File: config.mk
export PLATFORM = ihp-sg13g2
export DESIGN_NAME = dfd_cla_xtrig_action_gen
export DESIGN_NICKNAME = d
export VERILOG_FILES = /design/src/rtl/dfd_cla_pkg.sv /design/src/rtl/dfd_cla_self_filter_fifo.sv /design/src/rtl/tt_dfd_generic_dff.sv /design/src/rtl/dfd_cla_xtrig_action_gen.sv
export SDC_FILE = /design/constraint.sdc
export NUM_CORES = 1
export LEC_CHECK = 0
export ABC_AREA = 1
export ABC_CLOCK_PERIOD_IN_PS = 2400
export BUFFER_PORTS_ARGS = -buffer_cell sg13g2_buf_4
export CAP_MARGIN = 10
export CORE_UTILIZATION = 34
export CTS_BUF_LIST = sg13g2_buf_8
export CTS_CLUSTER_SIZE = 4
export DETAILED_ROUTE_END_ITERATION = 6
export GPL_TIMING_DRIVEN = 1
export SYNTH_ARGS = -nofsm -noshare
export SYNTH_HDL_FRONTEND = slang
export SYNTH_HIERARCHICAL = 1
export SYNTH_SLANG_ARGS = --single-unit
File: constraint.sdc
create_clock -name clock -period 2.4 [get_ports clock]
set_clock_uncertainty 0.2 [all_clocks]
set_input_delay 0.12 -clock clock [delete_from_list [all_inputs] [get_ports clock]]
set_output_delay 0.12 -clock clock [all_outputs]
set_load 0.005 [all_outputs]
File: src/rtl/dfd_cla_pkg.sv
// Shared CLA definitions: cross-trigger channel indices, default action-bus bit
// positions and the per-channel self-filter status record.
package dfd_cla_pkg;

  localparam int XTRIG_CH0 = 0;
  localparam int XTRIG_CH1 = 1;
  localparam int XTRIG_CH2 = 2;
  localparam int XTRIG_CH3 = 3;

  localparam int DEFAULT_XTRIG_ACTION_BASE = 8;
  localparam int DEFAULT_HALT_ACTION_IDX   = 0;

  // Wide enough for FILTER_DEPTH up to 128.
  localparam int FILTER_OCC_W = 8;

  typedef struct packed {
    logic                    ovf;
    logic [FILTER_OCC_W-1:0] occupancy;
  } filter_status_t;

endpackage

File: src/rtl/dfd_cla_self_filter_fifo.sv
// One cross-trigger channel: timestamp FIFO of in-flight self launches; the head
// pops (and masks the returning trigger) once its age reaches the loop delay.
module dfd_cla_self_filter_fifo
  import dfd_cla_pkg::*;
#(
  parameter int DEPTH = 4,
  parameter int TS_W  = 7
) (
  input  logic            clock,
  input  logic            reset,
  input  logic            launch,
  input  logic [TS_W-1:0] loop_delay,
  input  logic [TS_W-1:0] now,
  output logic            self_filter,
  output logic            ovf
);

  localparam int PTR_W = $clog2(DEPTH);

  logic [PTR_W-1:0] rd_ptr, wr_ptr;
  logic [TS_W-1:0]  ts_mem [DEPTH];
  logic [TS_W-1:0]  age;
  filter_status_t   status_q, status_d;
  logic             empty, full, pop, push, drop, delayed;

  assign empty   = (status_q.occupancy == '0);
  assign full    = (status_q.occupancy == FILTER_OCC_W'(DEPTH));
  assign age     = now - ts_mem[rd_ptr];
  assign pop     = !empty && (age >= loop_delay);
  assign delayed = launch && (loop_delay != '0);
  // A pop frees a slot in the same cycle, so full+pop still accepts the push.
  assign push    = delayed && (!full || pop);
  assign drop    = delayed && full && !pop;

  assign self_filter = pop || (launch && (loop_delay == '0));
  assign ovf         = status_q.ovf;

  always_comb begin
    status_d           = status_q;
    status_d.ovf       = status_q.ovf | drop;
    status_d.occupancy = status_q.occupancy + FILTER_OCC_W'(push) - FILTER_OCC_W'(pop);
  end

  tt_dfd_generic_dff #(.WIDTH($bits(filter_status_t))) u_status (
    .clock(clock), .reset(reset), .en(1'b1), .d(status_d), .q(status_q)
  );

  tt_dfd_generic_dff #(.WIDTH(PTR_W)) u_rd_ptr (
    .clock(clock), .reset(reset), .en(pop), .d(rd_ptr + PTR_W'(1)), .q(rd_ptr)
  );

  tt_dfd_generic_dff #(.WIDTH(PTR_W)) u_wr_ptr (
    .clock(clock), .reset(reset), .en(push), .d(wr_ptr + PTR_W'(1)), .q(wr_ptr)
  );

  for (genvar k = 0; k < DEPTH; k++) begin : g_entry
    tt_dfd_generic_dff #(.WIDTH(TS_W)) u_ts (
      .clock(clock), .reset(reset), .en(push && (wr_ptr == PTR_W'(k))),
      .d(now), .q(ts_mem[k])
    );
  end

endmodule

File: src/rtl/tt_dfd_generic_dff.sv
// Generic enabled flop bank with synchronous active-high clear.
module tt_dfd_generic_dff #(
  parameter int WIDTH = 1
) (
  input  logic             clock,
  input  logic             reset,
  input  logic             en,
  input  logic [WIDTH-1:0] d,
  output logic [WIDTH-1:0] q
);

  always_ff @(posedge clock) begin
    if (reset) q <= '0;
    else if (en) q <= d;
  end

endmodule

File: src/rtl/dfd_cla_xtrig_action_gen.sv
// CLA action generator: EAP node tracking, registered action bus, cross-trigger
// launch with per-channel self-filtering, sticky clock-halt.
// Optional DFD_CLA_XTRIG_FILTER_CNT_EN adds per-channel saturating self_filter hit counters.
module dfd_cla_xtrig_action_gen
  import dfd_cla_pkg::*;
#(
  parameter int NUM_NODES         = 4,
  parameter int NUM_ACTIONS       = 32,
  parameter int NUM_XTRIG         = 4,
  parameter int XTRIG_ACTION_BASE = DEFAULT_XTRIG_ACTION_BASE,
  parameter int HALT_ACTION_IDX   = DEFAULT_HALT_ACTION_IDX,
  parameter int LOOP_DLY_W        = 7,
  parameter int FILTER_DEPTH      = 4
) (
  input  logic                                   clock,
  input  logic                                   reset,
  input  logic                                   enable_eap,
  input  logic [NUM_NODES*NUM_ACTIONS-1:0]       node_action_bus,
  input  logic [NUM_NODES*$clog2(NUM_NODES)-1:0] node_dest_id,
  input  logic [NUM_XTRIG*LOOP_DLY_W-1:0]        loop_delay,
  input  logic                                   halt_en,
  input  logic                                   halt_clear,
  output logic [$clog2(NUM_NODES)-1:0]           current_node_id,
  output logic [NUM_ACTIONS-1:0]                 action_bus,
  output logic [NUM_XTRIG-1:0]                   xtrigger_out,
  output logic [NUM_XTRIG-1:0]                   self_filter,
  output logic [NUM_XTRIG-1:0]                   filter_ovf,
  output logic                                   clock_halt
`ifdef DFD_CLA_XTRIG_FILTER_CNT_EN
  ,
  output logic [NUM_XTRIG*16-1:0]                filter_hit_cnt
`endif
);

  localparam int ID_W = $clog2(NUM_NODES);

  logic [ID_W-1:0]        node_next;
  logic [NUM_ACTIONS-1:0] action_next;
  logic [LOOP_DLY_W-1:0]  now;
  logic                   halt_next;

  always_comb begin
    node_next   = '0;
    action_next = '0;
    if (enable_eap) begin
      node_next   = node_dest_id[current_node_id*ID_W +: ID_W];
      action_next = node_action_bus[current_node_id*NUM_ACTIONS +: NUM_ACTIONS];
    end
  end

  // Set has priority over a simultaneous clear.
  assign halt_next = (action_bus[HALT_ACTION_IDX] && halt_en) ? 1'b1 :
                     (halt_clear ? 1'b0 : clock_halt);

  assign xtrigger_out = action_bus[XTRIG_ACTION_BASE +: NUM_XTRIG];

  tt_dfd_generic_dff #(.WIDTH(ID_W)) u_node (
    .clock(clock), .reset(reset), .en(1'b1), .d(node_next), .q(current_node_id)
  );

  tt_dfd_generic_dff #(.WIDTH(NUM_ACTIONS)) u_action (
    .clock(clock), .reset(reset), .en(1'b1), .d(action_next), .q(action_bus)
  );

  tt_dfd_generic_dff #(.WIDTH(LOOP_DLY_W)) u_now (
    .clock(clock), .reset(reset), .en(1'b1), .d(now + LOOP_DLY_W'(1)), .q(now)
  );

  tt_dfd_generic_dff #(.WIDTH(1)) u_halt (
    .clock(clock), .reset(reset), .en(1'b1), .d(halt_next), .q(clock_halt)
  );

  for (genvar i = 0; i < NUM_XTRIG; i++) begin : g_chan
    dfd_cla_self_filter_fifo #(.DEPTH(FILTER_DEPTH), .TS_W(LOOP_DLY_W)) u_filter (
      .clock      (clock),
      .reset      (reset),
      .launch     (xtrigger_out[i]),
      .loop_delay (loop_delay[i*LOOP_DLY_W +: LOOP_DLY_W]),
      .now        (now),
      .self_filter(self_filter[i]),
      .ovf        (filter_ovf[i])
    );

`ifdef DFD_CLA_XTRIG_FILTER_CNT_EN
    logic [15:0] hit_cnt;
    tt_dfd_generic_dff #(.WIDTH(16)) u_hit_cnt (
      .clock(clock), .reset(reset), .en(self_filter[i] && (hit_cnt != 16'hFFFF)),
      .d(hit_cnt + 16'd1), .q(hit_cnt)
    );
    assign filter_hit_cnt[i*16 +: 16] = hit_cnt;
`endif
  end

endmodule

### Word level (Yosys, flattened, before mapping)

Index checks and enable logic that the tools add are counted.

| storage, ports and cells | value |
|---|---|
| memories | 0 |
| flip-flop bits (word level) | 206 |
| bits in writable memories | 0 |
| word-level logic and storage cells | 181 |
| memory bits (read-only) | 0 |
| latch bits | 0 |

| operators by class | value |
|---|---|
| multipliers | 0 |
| equality and inequality tests | 16 |
| $lt $le $gt $ge | 8 |
| bitwise operators | 9 |
| $add $sub $neg | 21 |
| shift-type cells | 2 |
| mux-type cells | 14 |
| reduce and logical (&&, ||, !) cells | 79 |
| divide/modulo/power cells | 0 |

Operators by type and width:

| kind | count |
|---|---|
| $shiftx A128 B8 Y32 | 1 |
| $bmux W7 S2 | 4 |
| $mux W7 | 8 |
| $logic_and A1 B1 Y1 | 41 |
| $add A8 B1 Y8 | 4 |
| $eq A8 B3 Y1 const B | 4 |
| $logic_not A8 Y1 | 4 |
| $sub A8 B1 Y8 | 4 |
| $ge A7 B7 Y1 | 4 |
| $logic_not A7 Y1 | 4 |
| $reduce_bool A7 Y1 | 4 |
| $sub A7 B7 Y7 | 4 |
| $add A2 B1 Y2 const B | 8 |
| $eq A2 B2 Y1 const B | 8 |
| $ge A3 B3 Y1 const B | 4 |
| $logic_not A1 Y1 | 12 |
| $not A2 Y3 | 4 |
| $eq A2 B1 Y1 const B | 4 |
| $logic_not A2 Y1 | 4 |
| $logic_or A1 B1 Y1 | 8 |
| $shiftx A8 B4 Y2 | 1 |
| $add A7 B1 Y7 const B | 1 |
| $or A1 B1 Y1 | 4 |
| $mux W1 | 2 |
| other kinds (3) | 3 |

### Longest topological paths before layout

Gate-level depths: netlist of the first run.

| depth | value |
|---|---|
| word-level depth | 11 |
| depth in mapped cells | 33 |

### Hierarchy

The synthesis of the first run kept the hierarchy.

Modules (own cells, without submodules):

| module | area an instance (µm²) | sequential area each (µm²) | instances | cells an instance |
|---|---|---|---|---|
| tt_dfd_generic_dff (g_chan[0].u_filter.g_entry[0].u_ts ...) | 718.5 | 342.9 | 17 | 52 |
| dfd_cla_self_filter_fifo | 1,932.3 | 0.0 | 4 | 219 |
| tt_dfd_generic_dff (g_chan[0].u_filter.u_status ...) | 976.1 | 440.9 | 4 | 67 |
| tt_dfd_generic_dff (u_action) | 3,514.5 | 1,567.6 | 1 | 237 |
| dfd_cla_xtrig_action_gen | 3,048.2 | 0.0 | 1 | 291 |
| tt_dfd_generic_dff (g_chan[0].u_filter.u_rd_ptr ...) | 219.5 | 98.0 | 9 | 17 |
| tt_dfd_generic_dff (u_halt) | 123.4 | 49.0 | 1 | 10 |

### Worst setup path after synthesis of the first run

No wires, ideal clock.

| path | value |
|---|---|
| path type | register to register |
| from | register g_chan[0].u_filter.u_rd_ptr.q[0] |
| to | register g_chan[0].u_filter.g_entry[0].u_ts.q[4] |
| arrival | 2.172 ns |
| data required time | 2.081 ns |
| stages on the path, launching flop included | 23 |
| path buffers | 2 |
| period minus slack after synthesis | 2.491 ns |
| library setup time | 0.119 ns |
| slack | -0.091 ns |
| cells stage by stage | dfrbpq_1 -> buf_8 -> buf_16 -> nor2_2 -> nor3_1 -> nand2b_2 -> xnor2_1 -> o21ai_1 -> nand2_2 -> nand2_2 -> nand2_2 -> nand2_2 -> nand2_2 -> nand3_1 -> nand2_1 -> a21oi_2 -> nand2_2 -> nand2_1 -> nand2_1 -> nor3_1 -> inv_8 -> nand2_2 -> nor2b_2 |

| on the way | value |
|---|---|
| cells in the longest elaborated chain, start to end | 10 |

Ends and longest elaborated chain:

| what | RTL line | text |
|---|---|---|
| start: declaration | tt_dfd_generic_dff.sv:9 | `output logic [WIDTH-1:0] q` |
| start signal: assignment | tt_dfd_generic_dff.sv:13 | `if (reset) q <= '0;` |
| start signal: assignment | tt_dfd_generic_dff.sv:14 | `else if (en) q <= d;` |
| $not A2 Y3 (not written as such) | dfd_cla_self_filter_fifo.sv:28 | `assign age = now - ts_mem[rd_ptr];` |
| $bmux W7 S2 | dfd_cla_self_filter_fifo.sv:28 |  |
| $mux W7 (not written as such) (2 in a row) | dfd_cla_self_filter_fifo.sv:28 |  |
| $sub A7 B7 Y7 | dfd_cla_self_filter_fifo.sv:28 |  |
| $ge A7 B7 Y1 | dfd_cla_self_filter_fifo.sv:29 | `assign pop = !empty && (age >= loop_delay);` |
| $logic_and A1 B1 Y1 | dfd_cla_self_filter_fifo.sv:29 |  |
| $logic_or A1 B1 Y1 | dfd_cla_self_filter_fifo.sv:32 | `assign push = delayed && (!full \|\| pop);` |
| $logic_and A1 B1 Y1 | dfd_cla_self_filter_fifo.sv:32 |  |
| $logic_and A1 B1 Y1 | dfd_cla_self_filter_fifo.sv:58 | `.clock(clock), .reset(reset), .en(push && (wr_ptr == PTR_W'(k))),` |
| end signal: assignment | tt_dfd_generic_dff.sv:13 |  |
| end signal: assignment | tt_dfd_generic_dff.sv:14 |  |
| end: declaration | tt_dfd_generic_dff.sv:9 |  |

Every way passes these cells. The select of a mux whose other input is x is not followed.
A chain may end at the register's enable or synchronous reset.

==> out/metrics.csv, run 1 <==
metric,value,unit
Synth cell types,31,
Worst-Margin Slew,0.3656,ns
mapped cell area,32510,um2
# rows,81,
CTS Buffer Depth,3,
routed via count,16390,
Critical path origin,g_chan[2].u_filter/u_rd_ptr/q[0],
CP Class,reg -> reg,
"area leader, netlist",dfrbpq_1,
Tap Count,0,
Min-Delay Path Class,in -> reg,
"FF+latch count, synth",206,
Final setup viols,114,
Placer Congestion,0.6051,
worst reg2reg path depth,26,
required time of the critical path,2.39,ns
P_leak,3.552,uW
vias in the first global route,16860,
unrepaired setup endpoints after global routing,yes,
clock slew seen by the registers of the worst setup and hold paths,0.03,ns
Detail Placement HPWL,51220,um
Starting Density,0.3440,
max cap viols,0,
Synth warnings,39,
"Seq/Total Area, Yosys",0.3104,
worst reg2reg path endpoint,g_chan[2].u_filter/u_status/q[5],
Die Y-Extent,344.2,um
dpl ws,-0.1800,ns
"commonest non-fill, non-tap cell in the layout",inv_1,
later-pin clock latency in the skew report,0.32,ns
sum of negative setup slack,-8.382,ns
Worst setup SP type,register,
share of layout cells above drive strength 1,0.3179,
CP arrival,2.59,ns
IO Port Bufs,215,
HP Start,node_action_bus[107],
# diodes,0,
TritonCTS buffer count,61,
failing checks,negative setup slack,
DR vias/cell,4.706,
hold depth,7,
area delta synth->final,28.07,%
fin crit period,2.593,ns
"commonest non-fill, non-tap cells in the layout","inv_1, nand2_1, nand2_2, tiehi, buf_4",
fmax,0.3857,GHz
first-pass GRT wire length,104200,um
drt total wl,66710,um
TritonCTS clock tree,built,
P per Cell Area,395.7,nW/um2
DRT Pass-1 Iters,5,
period utilization,1.080,
DRC violation count after routing,0,
Synth top area share,0.3104,
initial antenna violation count,0,
VDD IR max,0.03472,V
die area,118500,um2
fin. max-slew vios,0,
core area,94500,um2
Avg WL per Cell,19.16,um
mean post-synth cell area,11.96,um2
Worst Path Max Fanout,8,
iteration-0 DRC count of the detailed router,636,
fillers,6047,
DRT antenna net count,0,
clk root buf,buf_8,
Die W,344.2,um
endpoint class of the critical path,register,
Clock Sinks,206,
Tot GR Track Use,0.07334,
total gr overflow,0,
final core occ,0.4406,
H-Tree Depth,3,
worst relative slew slack,0.8542,
Hold Crit Endpoint,u_action/q[11],
status,finished with violations,
Reg2Reg Setup Slack,-0.19,ns
r2r startpoint,g_chan[2].u_filter/u_rd_ptr/q[0],
final net count,3648,
endpoints failing hold,0,
IO Count,216,
largest net degree at the start of global routing,34,
post-synthesis cell count,2719,
final worst slack,-0.1929,ns
max-fanout violation count,0,
Area contributors post-synth,"dfrbpq_1, nand2_1, inv_1",
routing by layer:
layer	GRT usage	wire (um)	vias to the layer above
Metal4	0	917	0
Metal2	0.1680	34710	6885
Metal5	0	0	-
Metal3	0.1283	31080	152
Metal1	-	-	9350
cells by family after synthesis:
family                 count (synthesis)  synth area share
AND/OR/NAND/NOR                     1431            0.4035
buffers and inverters                753            0.1773
AO/OA/AOI/OAI                        209           0.06346
flip-flops                           206            0.3104
XOR/XNOR                              83           0.03706
other                                 37          0.008260
critical path: stages (launching register included):
cell      delay, ns
dfrbpq_2       0.19
buf_8          0.09
inv_8          0.03
nor2_2         0.07
nor3_2         0.04
nand2b_2       0.13
xnor2_1        0.13
o21ai_1        0.15
nand2_2        0.10
nand2_2        0.05
nand2_2        0.07
nand2_2        0.04
nand2_2        0.06
nand3_1        0.07
nand2_1        0.09
a21oi_2        0.07
nand2_2        0.07
nor2_2         0.09
inv_2          0.06
a21oi_2        0.09
nand3_1        0.15
o21ai_1        0.14
xnor2_1        0.11
inv_1          0.04
nand2_1        0.03
nand2_1        0.05
nor2b_2        0.05
synth_stat cells:
cell and number:
nand2b_2 30, dfrbpq_1 206, nor2b_1 29, nand4_1 5
buf_8 9, nor3_1 24, nor4_1 12, a21oi_1 77
buf_16 21, inv_2 47, buf_4 8, buf_2 13
nor2b_2 195, tiehi 37, nor2_2 8, inv_8 18
xnor2_1 45, nand2b_1 90, inv_1 611, inv_4 13
buf_1 8, nand3_1 119, a21oi_2 28, nor3_2 1
nand2_1 608, inv_16 5, o21ai_1 100, a21o_1 4
nand2_2 242, xor2_1 38, nor2_1 68
through the flow:
stage / total power (uW) / area [um2] / cells / hold slack [ns]
4_1_cts: 15870 / 40880 / 3467 / 0.001031
3_3_place_gp: 12000 / 37520 / 3295 / 0.1451
3_5_place_dp: 12070 / 37520 / 3295 / 0.1524
6_report: 16470 / 41640 / 3482 / 0.03986
2_1_floorplan: 10610 / 33870 / 2906 / 0.03452
5_1_grt: 17640 / 41640 / 3482 / 0.01050
final cells by class:
| type | instances | area (um2) | area share |
|---|---|---|---|
| clock buffers | 65 | 1533 | 0.03682 |
| clock inverters | 1 | 7.258 | 0.0001743 |
| inverters | 694 | 4391 | 0.1055 |
| multi-input cells | 1723 | 16990 | 0.4081 |
| flip-flops and latches | 206 | 10100 | 0.2426 |
| tie cells | 224 | 1626 | 0.03905 |
| repair buffers | 569 | 6985 | 0.1678 |
sequential cells by signal, summed over array words and instances (netlist names):
name and count:
g_chan.u_filter/g_entry.u_ts/q 112, g_chan.u_filter/u_status/q 36, u_action/q 32, g_chan.u_filter/u_rd_ptr/q 8
g_chan.u_filter/u_wr_ptr/q 8, u_now/q 7, u_node/q 2, u_halt/q 1
worst max-delay path by stage:
stage / slack, ns / to / cells past startpoint
after floorplan: -0.09 / g_chan[0].u_filter/g_entry[0].u_ts/q[4] / 22
after global routing: -0.41 / g_chan[3].u_filter/u_status/q[5] / 25
after CTS: -0.13 / g_chan[2].u_filter/u_status/q[5] / 25
after detailed placement: -0.18 / g_chan[3].u_filter/u_status/q[5] / 28
after global placement: -0.12 / g_chan[1].u_filter/u_status/q[5] / 24
final: -0.19 / g_chan[2].u_filter/u_status/q[5] / 26
report_power, final:
group	internal, uW	switching (uW)
combinational	3790	4090
sequential	5200	278
clock	1980	1140
what timing repair did:
action | CTS | global route
hold buffers | 65 | 0
setup buffers | 42 | 29
endpoints found under the setup margin | 142 | 160
gates resized for setup | 91 | 145
hold endpoints to repair | 34 | 0
pin swaps | 56 | 86
Note: power is estimated with default switching activity, not from simulation.
==> run 2: changes to the inputs <==
--- a/config.mk
+++ b/config.mk
@@ -9,11 +9,13 @@
 export ABC_CLOCK_PERIOD_IN_PS = 2400
 export BUFFER_PORTS_ARGS = -buffer_cell sg13g2_buf_4
 export CAP_MARGIN = 10
+export CORE_ASPECT_RATIO = 1.4
 export CORE_UTILIZATION = 34
 export CTS_BUF_LIST = sg13g2_buf_8
 export CTS_CLUSTER_SIZE = 4
 export DETAILED_ROUTE_END_ITERATION = 6
 export GPL_TIMING_DRIVEN = 1
+export SKIP_CTS_REPAIR_TIMING = 1
 export SYNTH_ARGS = -nofsm -noshare
 export SYNTH_HDL_FRONTEND = slang
 export SYNTH_HIERARCHICAL = 1
==> run 2 against run 1 <==
The run still ends with negative setup slack unresolved. Non-clock buffer count shrank 58. Worst hold slack lost 0.035 ns. Power shrank 1.3%. Sequential cell count is the same. Utilization shrank 0.98 points. Design area shrank 2.1%. Register-to-register slack is essentially flat. Critical path depth grew 4. Global-route usage shrank 0.22 points. First-iteration DRC count grew 1.9%. Critical endpoint is now g_chan[0].u_filter/u_status/q[4]. Largest power group unchanged.
==> out/metrics.csv, run 2 (synthesized netlist as in run 1, its figures left out) <==
metric,value,unit,change
IO Count,216,,unchanged
Min-Delay Path Class,in -> reg,,
fin area,40740,um2,-2.1%
Worst Path Max Fanout,7,,-1
hold depth,7,,unchanged
Sw Share,0.3333,,-0.0009904
top flop regs,"g_chan.u_filter/g_entry.u_ts/q: 112 flops, g_chan.u_filter/u_status/q: 36 flops, u_action/q: 32 flops",,
P_sw,5420,uW,-1.6%
clk root buf,buf_8,,
Worst-Margin Slew,0.3954,ns,+0.02977 ns
fmax,0.3870,GHz,+0.36%
die area,118800,um2,+0.26%
fin. max-slew vios,0,,unchanged
"commonest non-fill, non-tap cells in the layout","inv_1, nand2_1, nand2_2, tiehi, buf_4",,
Tot GR Track Use,0.07118,,-0.002159
DRT antenna net count,0,,unchanged
first-pass GRT wire length,101400,um,-2.7%
failing checks,negative setup slack,,
IO Port Bufs,215,,unchanged
CP Class,reg -> reg,,
H-Tree Depth,3,,unchanged
r2r startpoint,g_chan[0].u_filter/u_rd_ptr/q[0],,
Clock Sinks,206,,unchanged
"commonest non-fill, non-tap cell in the layout",inv_1,,
total gr overflow,0,,unchanged
DR vias/cell,4.723,,+0.35%
max-fanout violation count,0,,unchanged
Detail Placement HPWL,51710,um,+0.96%
VDD IR max,0.01995,V,-43%
CTS Buffer Depth,3,,unchanged
P_int,10840,uW,-1.2%
period utilization,1.077,,-0.003848
CP arrival,2.58,ns,about the same
Placer Congestion,0.6172,,+2.0%
worst reg2reg path endpoint,g_chan[0].u_filter/u_status/q[4],,
Avg WL per Cell,19.08,um,-0.39%
final net count,3590,,-1.6%
drt total wl,65340,um,-2.1%
area delta synth->final,25.33,%,
Die Y-Extent,400.9,um,+16%
clock slew seen by the registers of the worst setup and hold paths,0.03,ns,about the same
worst reg2reg path depth,30,,+15%
max cap viols,0,,unchanged
number of flip-flops under the largest register name,112,,unchanged
Clock power frac,0.192,,+0.003
CP dominant cell by count,nand2_2,,
sum of negative setup slack,-4.004,ns,+4.377 ns
P_leak,3.591,uW,+1.1%
Reg2Reg Setup Slack,-0.18,ns,about the same
Worst setup SP type,register,,
fin crit period,2.584,ns,-0.009236 ns
# diodes,0,,unchanged
TritonCTS clock tree,built,,
Worst path slowest cell,dfrbpq_2,,
TritonCTS buffer count,61,,unchanged
Top reg by flops,g_chan.u_filter/g_entry.u_ts/q,,
Starting Density,0.3437,,about the same
combinational power share,0.471,,-0.007
"slowest stage delay, CP",0.21,ns,+0.02 ns
Hold Crit Endpoint,u_action/q[3],,
HP Start,node_action_bus[99],,
share of layout cells above drive strength 1,0.3172,,-0.0007478
sequential power share,0.337,,+0.004
core area,94580,um2,about the same
fillers,6107,,+0.99%
Final setup viols,63,,-45%
worst relative slew slack,0.8423,,-0.01187
routed via count,16170,,-1.3%
DP Area,37530,um2,about the same
required time of the critical path,2.39,ns,about the same
initial antenna violation count,0,,unchanged
endpoints failing hold,0,,unchanged
unrepaired setup endpoints after global routing,yes,,
P per Cell Area,399.1,nW/um2,+0.86%
Reg area,10100,um2,about the same
largest net degree at the start of global routing,34,,unchanged
DRC violation count after routing,0,,unchanged
endpoint class of the critical path,register,,
DRT Pass-1 Iters,5,,unchanged
Die W,296.3,um,-14%
Tap Count,0,,unchanged
iteration-0 DRC count of the detailed router,648,,+1.9%
multi-input logic area,16930,um2,-0.37%
Hold WS,0.004531,ns,-0.03533 ns
# rows,96,,+19%
later-pin clock latency in the skew report,0.31,ns,about the same
final worst slack,-0.1837,ns,+0.009236 ns
vias in the first global route,16260,,-3.5%
status,finished with violations,,
run 2: final cells by class:
| type | count | area share |
|---|---|---|
| repair buffers | 511 | 0.1521 |
| inverters | 694 | 0.1069 |
| multi-input cells | 1723 | 0.4154 |
| tie cells | 224 | 0.03990 |
| flip-flops and latches | 206 | 0.2479 |
| clock inverters | 1 | 0.0001781 |
| clock buffers | 65 | 0.03763 |
run 2: metrics by stage:
stage | setup slack (ns) | std cells | power [uW] | utilization
after floorplan | -0.09122 | 2906 | 10610 | -
after global placement | -0.1640 | 3295 | 12010 | 0.3968
after detailed placement | -0.1780 | 3295 | 12060 | 0.3968
after CTS | -0.1836 | 3361 | 15240 | 0.4130
after global routing | -0.3986 | 3424 | 17360 | 0.4308
final | -0.1837 | 3424 | 16260 | 0.4308
run 2: power groups by stage:
| stage | clock network, uW | registers (uW) | logic (uW) |
|---|---|---|---|
| final | 3130 | 5480 | 7650 |
| after global routing | 3340 | 5530 | 8490 |
| after CTS | 3180 | 5470 | 6590 |
| after detailed placement | 0 | 5510 | 6550 |
| after global placement | 0 | 5510 | 6510 |
| after floorplan | 0 | 5440 | 5170 |
run 2: worst max-delay path, delay by kind of cell, from the launching register on:
| family | cells | cell delay [ns] |
|---|---|---|
| AND/OR/NAND/NOR | 22 | 1.25 |
| AO/OA/AOI/OAI | 1 | 0.14 |
| flip-flops | 1 | 0.21 |
| XOR/XNOR | 2 | 0.28 |
| buffers and inverters | 5 | 0.38 |
run 2: metal layers:
| layer | vias up | wire, um | GRT usage | part of all wire |
|---|---|---|---|---|
| Metal1 | 9231 | - | - | - |
| Metal5 | - | 0 | 0 | 0 |
| Metal3 | 169 | 28670 | 0.1142 | 0.44 |
| Metal2 | 6771 | 35460 | 0.1764 | 0.54 |
| Metal4 | 0 | 1210 | 0.0003603 | 0.019 |
run 2: worst max-delay path by stage:
stage                                      from                                       to  slack, ns  depth (start not counted)
2_1_floorplan  g_chan[0].u_filter/u_rd_ptr/q[0]  g_chan[0].u_filter/g_entry[0].u_ts/q[4]      -0.09                         22
3_3_place_gp   g_chan[2].u_filter/u_rd_ptr/q[0]         g_chan[2].u_filter/u_status/q[5]      -0.16                         25
3_5_place_dp   g_chan[2].u_filter/u_rd_ptr/q[0]         g_chan[2].u_filter/u_status/q[7]      -0.18                         28
4_1_cts        g_chan[1].u_filter/u_rd_ptr/q[0]         g_chan[1].u_filter/u_status/q[5]      -0.18                         24
5_1_grt        g_chan[2].u_filter/u_rd_ptr/q[0]         g_chan[2].u_filter/u_status/q[7]      -0.40                         28
6_report       g_chan[0].u_filter/u_rd_ptr/q[0]         g_chan[0].u_filter/u_status/q[4]      -0.18                         30
==> run 3: changes to the inputs <==
--- a/config.mk
+++ b/config.mk
@@ -15,6 +15,7 @@
 export CTS_CLUSTER_SIZE = 4
 export DETAILED_ROUTE_END_ITERATION = 6
 export GPL_TIMING_DRIVEN = 1
+export RECOVER_POWER = 25
 export SKIP_CTS_REPAIR_TIMING = 1
 export SYNTH_ARGS = -nofsm -noshare
 export SYNTH_HDL_FRONTEND = slang
==> run 3 against run 2 <==
The run still ends with negative setup slack unresolved. Utilization decreased by 0.092 points. Final cell count is the same. Power barely moved. Setup slack worse by 0.0023 ns. Worst hold slack got worse by 0.00080 ns. Critical endpoint unchanged. Highest routed layer unchanged.
==> out/metrics.csv, run 3 (synthesized netlist as in run 1, its figures left out) <==
metric,value,unit,change
Min-Delay Path Class,in -> reg,,
placed cells,3295,,unchanged
DRT Pass-1 Iters,5,,unchanged
fmax,0.3867,GHz,about the same
H-Tree Depth,3,,unchanged
Worst Path Max Fanout,7,,unchanged
first-pass GRT wire length,101400,um,unchanged
Die W,296.3,um,unchanged
WP buf/inv,5,,unchanged
Detail Placement HPWL,51710,um,unchanged
later-pin clock latency in the skew report,0.31,ns,about the same
worst reg2reg path depth,30,,unchanged
P_leak,3.591,uW,about the same
endpoint class of the critical path,register,,
Top reg by flops,g_chan.u_filter/g_entry.u_ts/q,,
top flop regs,"g_chan.u_filter/g_entry.u_ts/q: 112 flops, g_chan.u_filter/u_status/q: 36 flops, u_action/q: 32 flops",,
# diodes,0,,unchanged
VDD IR max,0.01991,V,-0.17%
largest net degree at the start of global routing,34,,unchanged
# rows,96,,unchanged
Tot GR Track Use,0.07118,,unchanged
initial antenna violation count,0,,unchanged
fin area,40660,um2,-0.21%
Tap Count,0,,unchanged
CP Class,reg -> reg,,
cell depth of the worst setup path,30,,unchanged
fillers,6115,,+0.13%
IO Count,216,,unchanged
DRT antenna net count,0,,unchanged
unrepaired setup endpoints after global routing,yes,,
Reg2Reg Setup Slack,-0.19,ns,about the same
DRC violation count after routing,0,,unchanged
CTS Buffer Depth,3,,unchanged
CP top delay family,simple AND/OR/NAND/NOR gates,,
"slowest stage delay, CP",0.21,ns,about the same
max-fanout violation count,0,,unchanged
final worst slack,-0.1859,ns,-0.002265 ns
TritonCTS clock tree,built,,
Worst path slowest cell,dfrbpq_2,,
IO Port Bufs,215,,unchanged
vias in the first global route,16260,,unchanged
Reg area,10100,um2,unchanged
drt total wl,65470,um,+0.21%
dpl ws,-0.1780,ns,unchanged
area delta synth->final,25.06,%,
total gr overflow,0,,unchanged
CP arrival,2.58,ns,about the same
DR vias/cell,4.741,,+0.38%
CP dominant cell by count,nand2_2,,
clock slew seen by the registers of the worst setup and hold paths,0.03,ns,about the same
"commonest non-fill, non-tap cell in the layout",inv_1,,
routed via count,16230,,+0.38%
Placer Congestion,0.6172,,unchanged
required time of the critical path,2.39,ns,about the same
TritonCTS buffer count,61,,unchanged
Worst-Margin Slew,0.3925,ns,-0.002882 ns
Worst setup SP type,register,,
sum of negative setup slack,-4.165,ns,-0.1606 ns
core area,94580,um2,unchanged
clk root buf,buf_8,,
"commonest non-fill, non-tap cells in the layout","inv_1, nand2_1, nand2_2, tiehi, buf_1",,
period utilization,1.077,,about the same
share of layout cells above drive strength 1,0.3102,,-0.007009
status,finished with violations,,
final net count,3590,,unchanged
iteration-0 DRC count of the detailed router,664,,+2.5%
DP Area,37530,um2,unchanged
P per Cell Area,399.6,nW/um2,+0.14%
Avg WL per Cell,19.12,um,+0.21%
"non-filler cells, final",3424,,unchanged
endpoints failing hold,0,,unchanged
max cap viols,0,,unchanged
Final setup viols,70,,+11%
number of flip-flops under the largest register name,112,,unchanged
Die Y-Extent,400.9,um,unchanged
worst relative slew slack,0.8435,,+0.001149
fin crit period,2.586,ns,+0.002265 ns
hold depth,7,,unchanged
die area,118800,um2,unchanged
Clock Sinks,206,,unchanged
total chip power,16250,uW,about the same
multi-input logic area,16930,um2,unchanged
failing checks,negative setup slack,,
Starting Density,0.3437,,unchanged
fin. max-slew vios,0,,unchanged
run 3: routing by layer:
layer / up-vias / global-route usage / wire, um
Metal5: - / 0 / 0
Metal4: 0 / 0.0003603 / 1130
Metal3: 169 / 0.1142 / 28790
Metal2: 6829 / 0.1764 / 35550
Metal1: 9234 / - / -
run 3: worst reg2reg max path, delay by kind of cell (launching register included):
family          cells  stage delay (ns)
buf+inv             5             0.38
simple gates       22             1.25
compound gates      1             0.14
xor+xnor            2             0.28
flops               1             0.21
run 3: power by group:
| part | switching, uW | internal (uW) | total (uW) |
|---|---|---|---|
| combinational | 3990 | 3650 | 7640 |
| sequential | 283 | 5200 | 5480 |
| clock | 1140 | 1980 | 3120 |
run 3: area by class of cell:
cell class / count / area share
multi-input combinational: 1723 / 0.4163
clock buffer: 65 / 0.03771
sequential: 206 / 0.2484
clock inverter: 1 / 0.0001785
tie: 224 / 0.03999
timing repair buffer: 511 / 0.1503
inverter: 694 / 0.1071
run 3: per-stage QoR:
stage,hold slack (ns),util
2_1_floorplan,0.03452,-
3_3_place_gp,0.1458,0.3968
3_5_place_dp,0.1500,0.3968
4_1_cts,-0.1206,0.4130
5_1_grt,0.001354,0.4299
6_report,0.003727,0.4299
run 3: final timing paths:
path | start | end
setup / recovery | g_chan[0].u_filter/u_rd_ptr/q[0] | g_chan[0].u_filter/u_status/q[4]
hold / removal | node_action_bus[99] | u_action/q[3]
setup reg to reg | g_chan[0].u_filter/u_rd_ptr/q[0] | g_chan[0].u_filter/u_status/q[4]
hold reg to reg | g_chan[2].u_filter/g_entry[2].u_ts/q[4] | g_chan[2].u_filter/g_entry[2].u_ts/q[4]
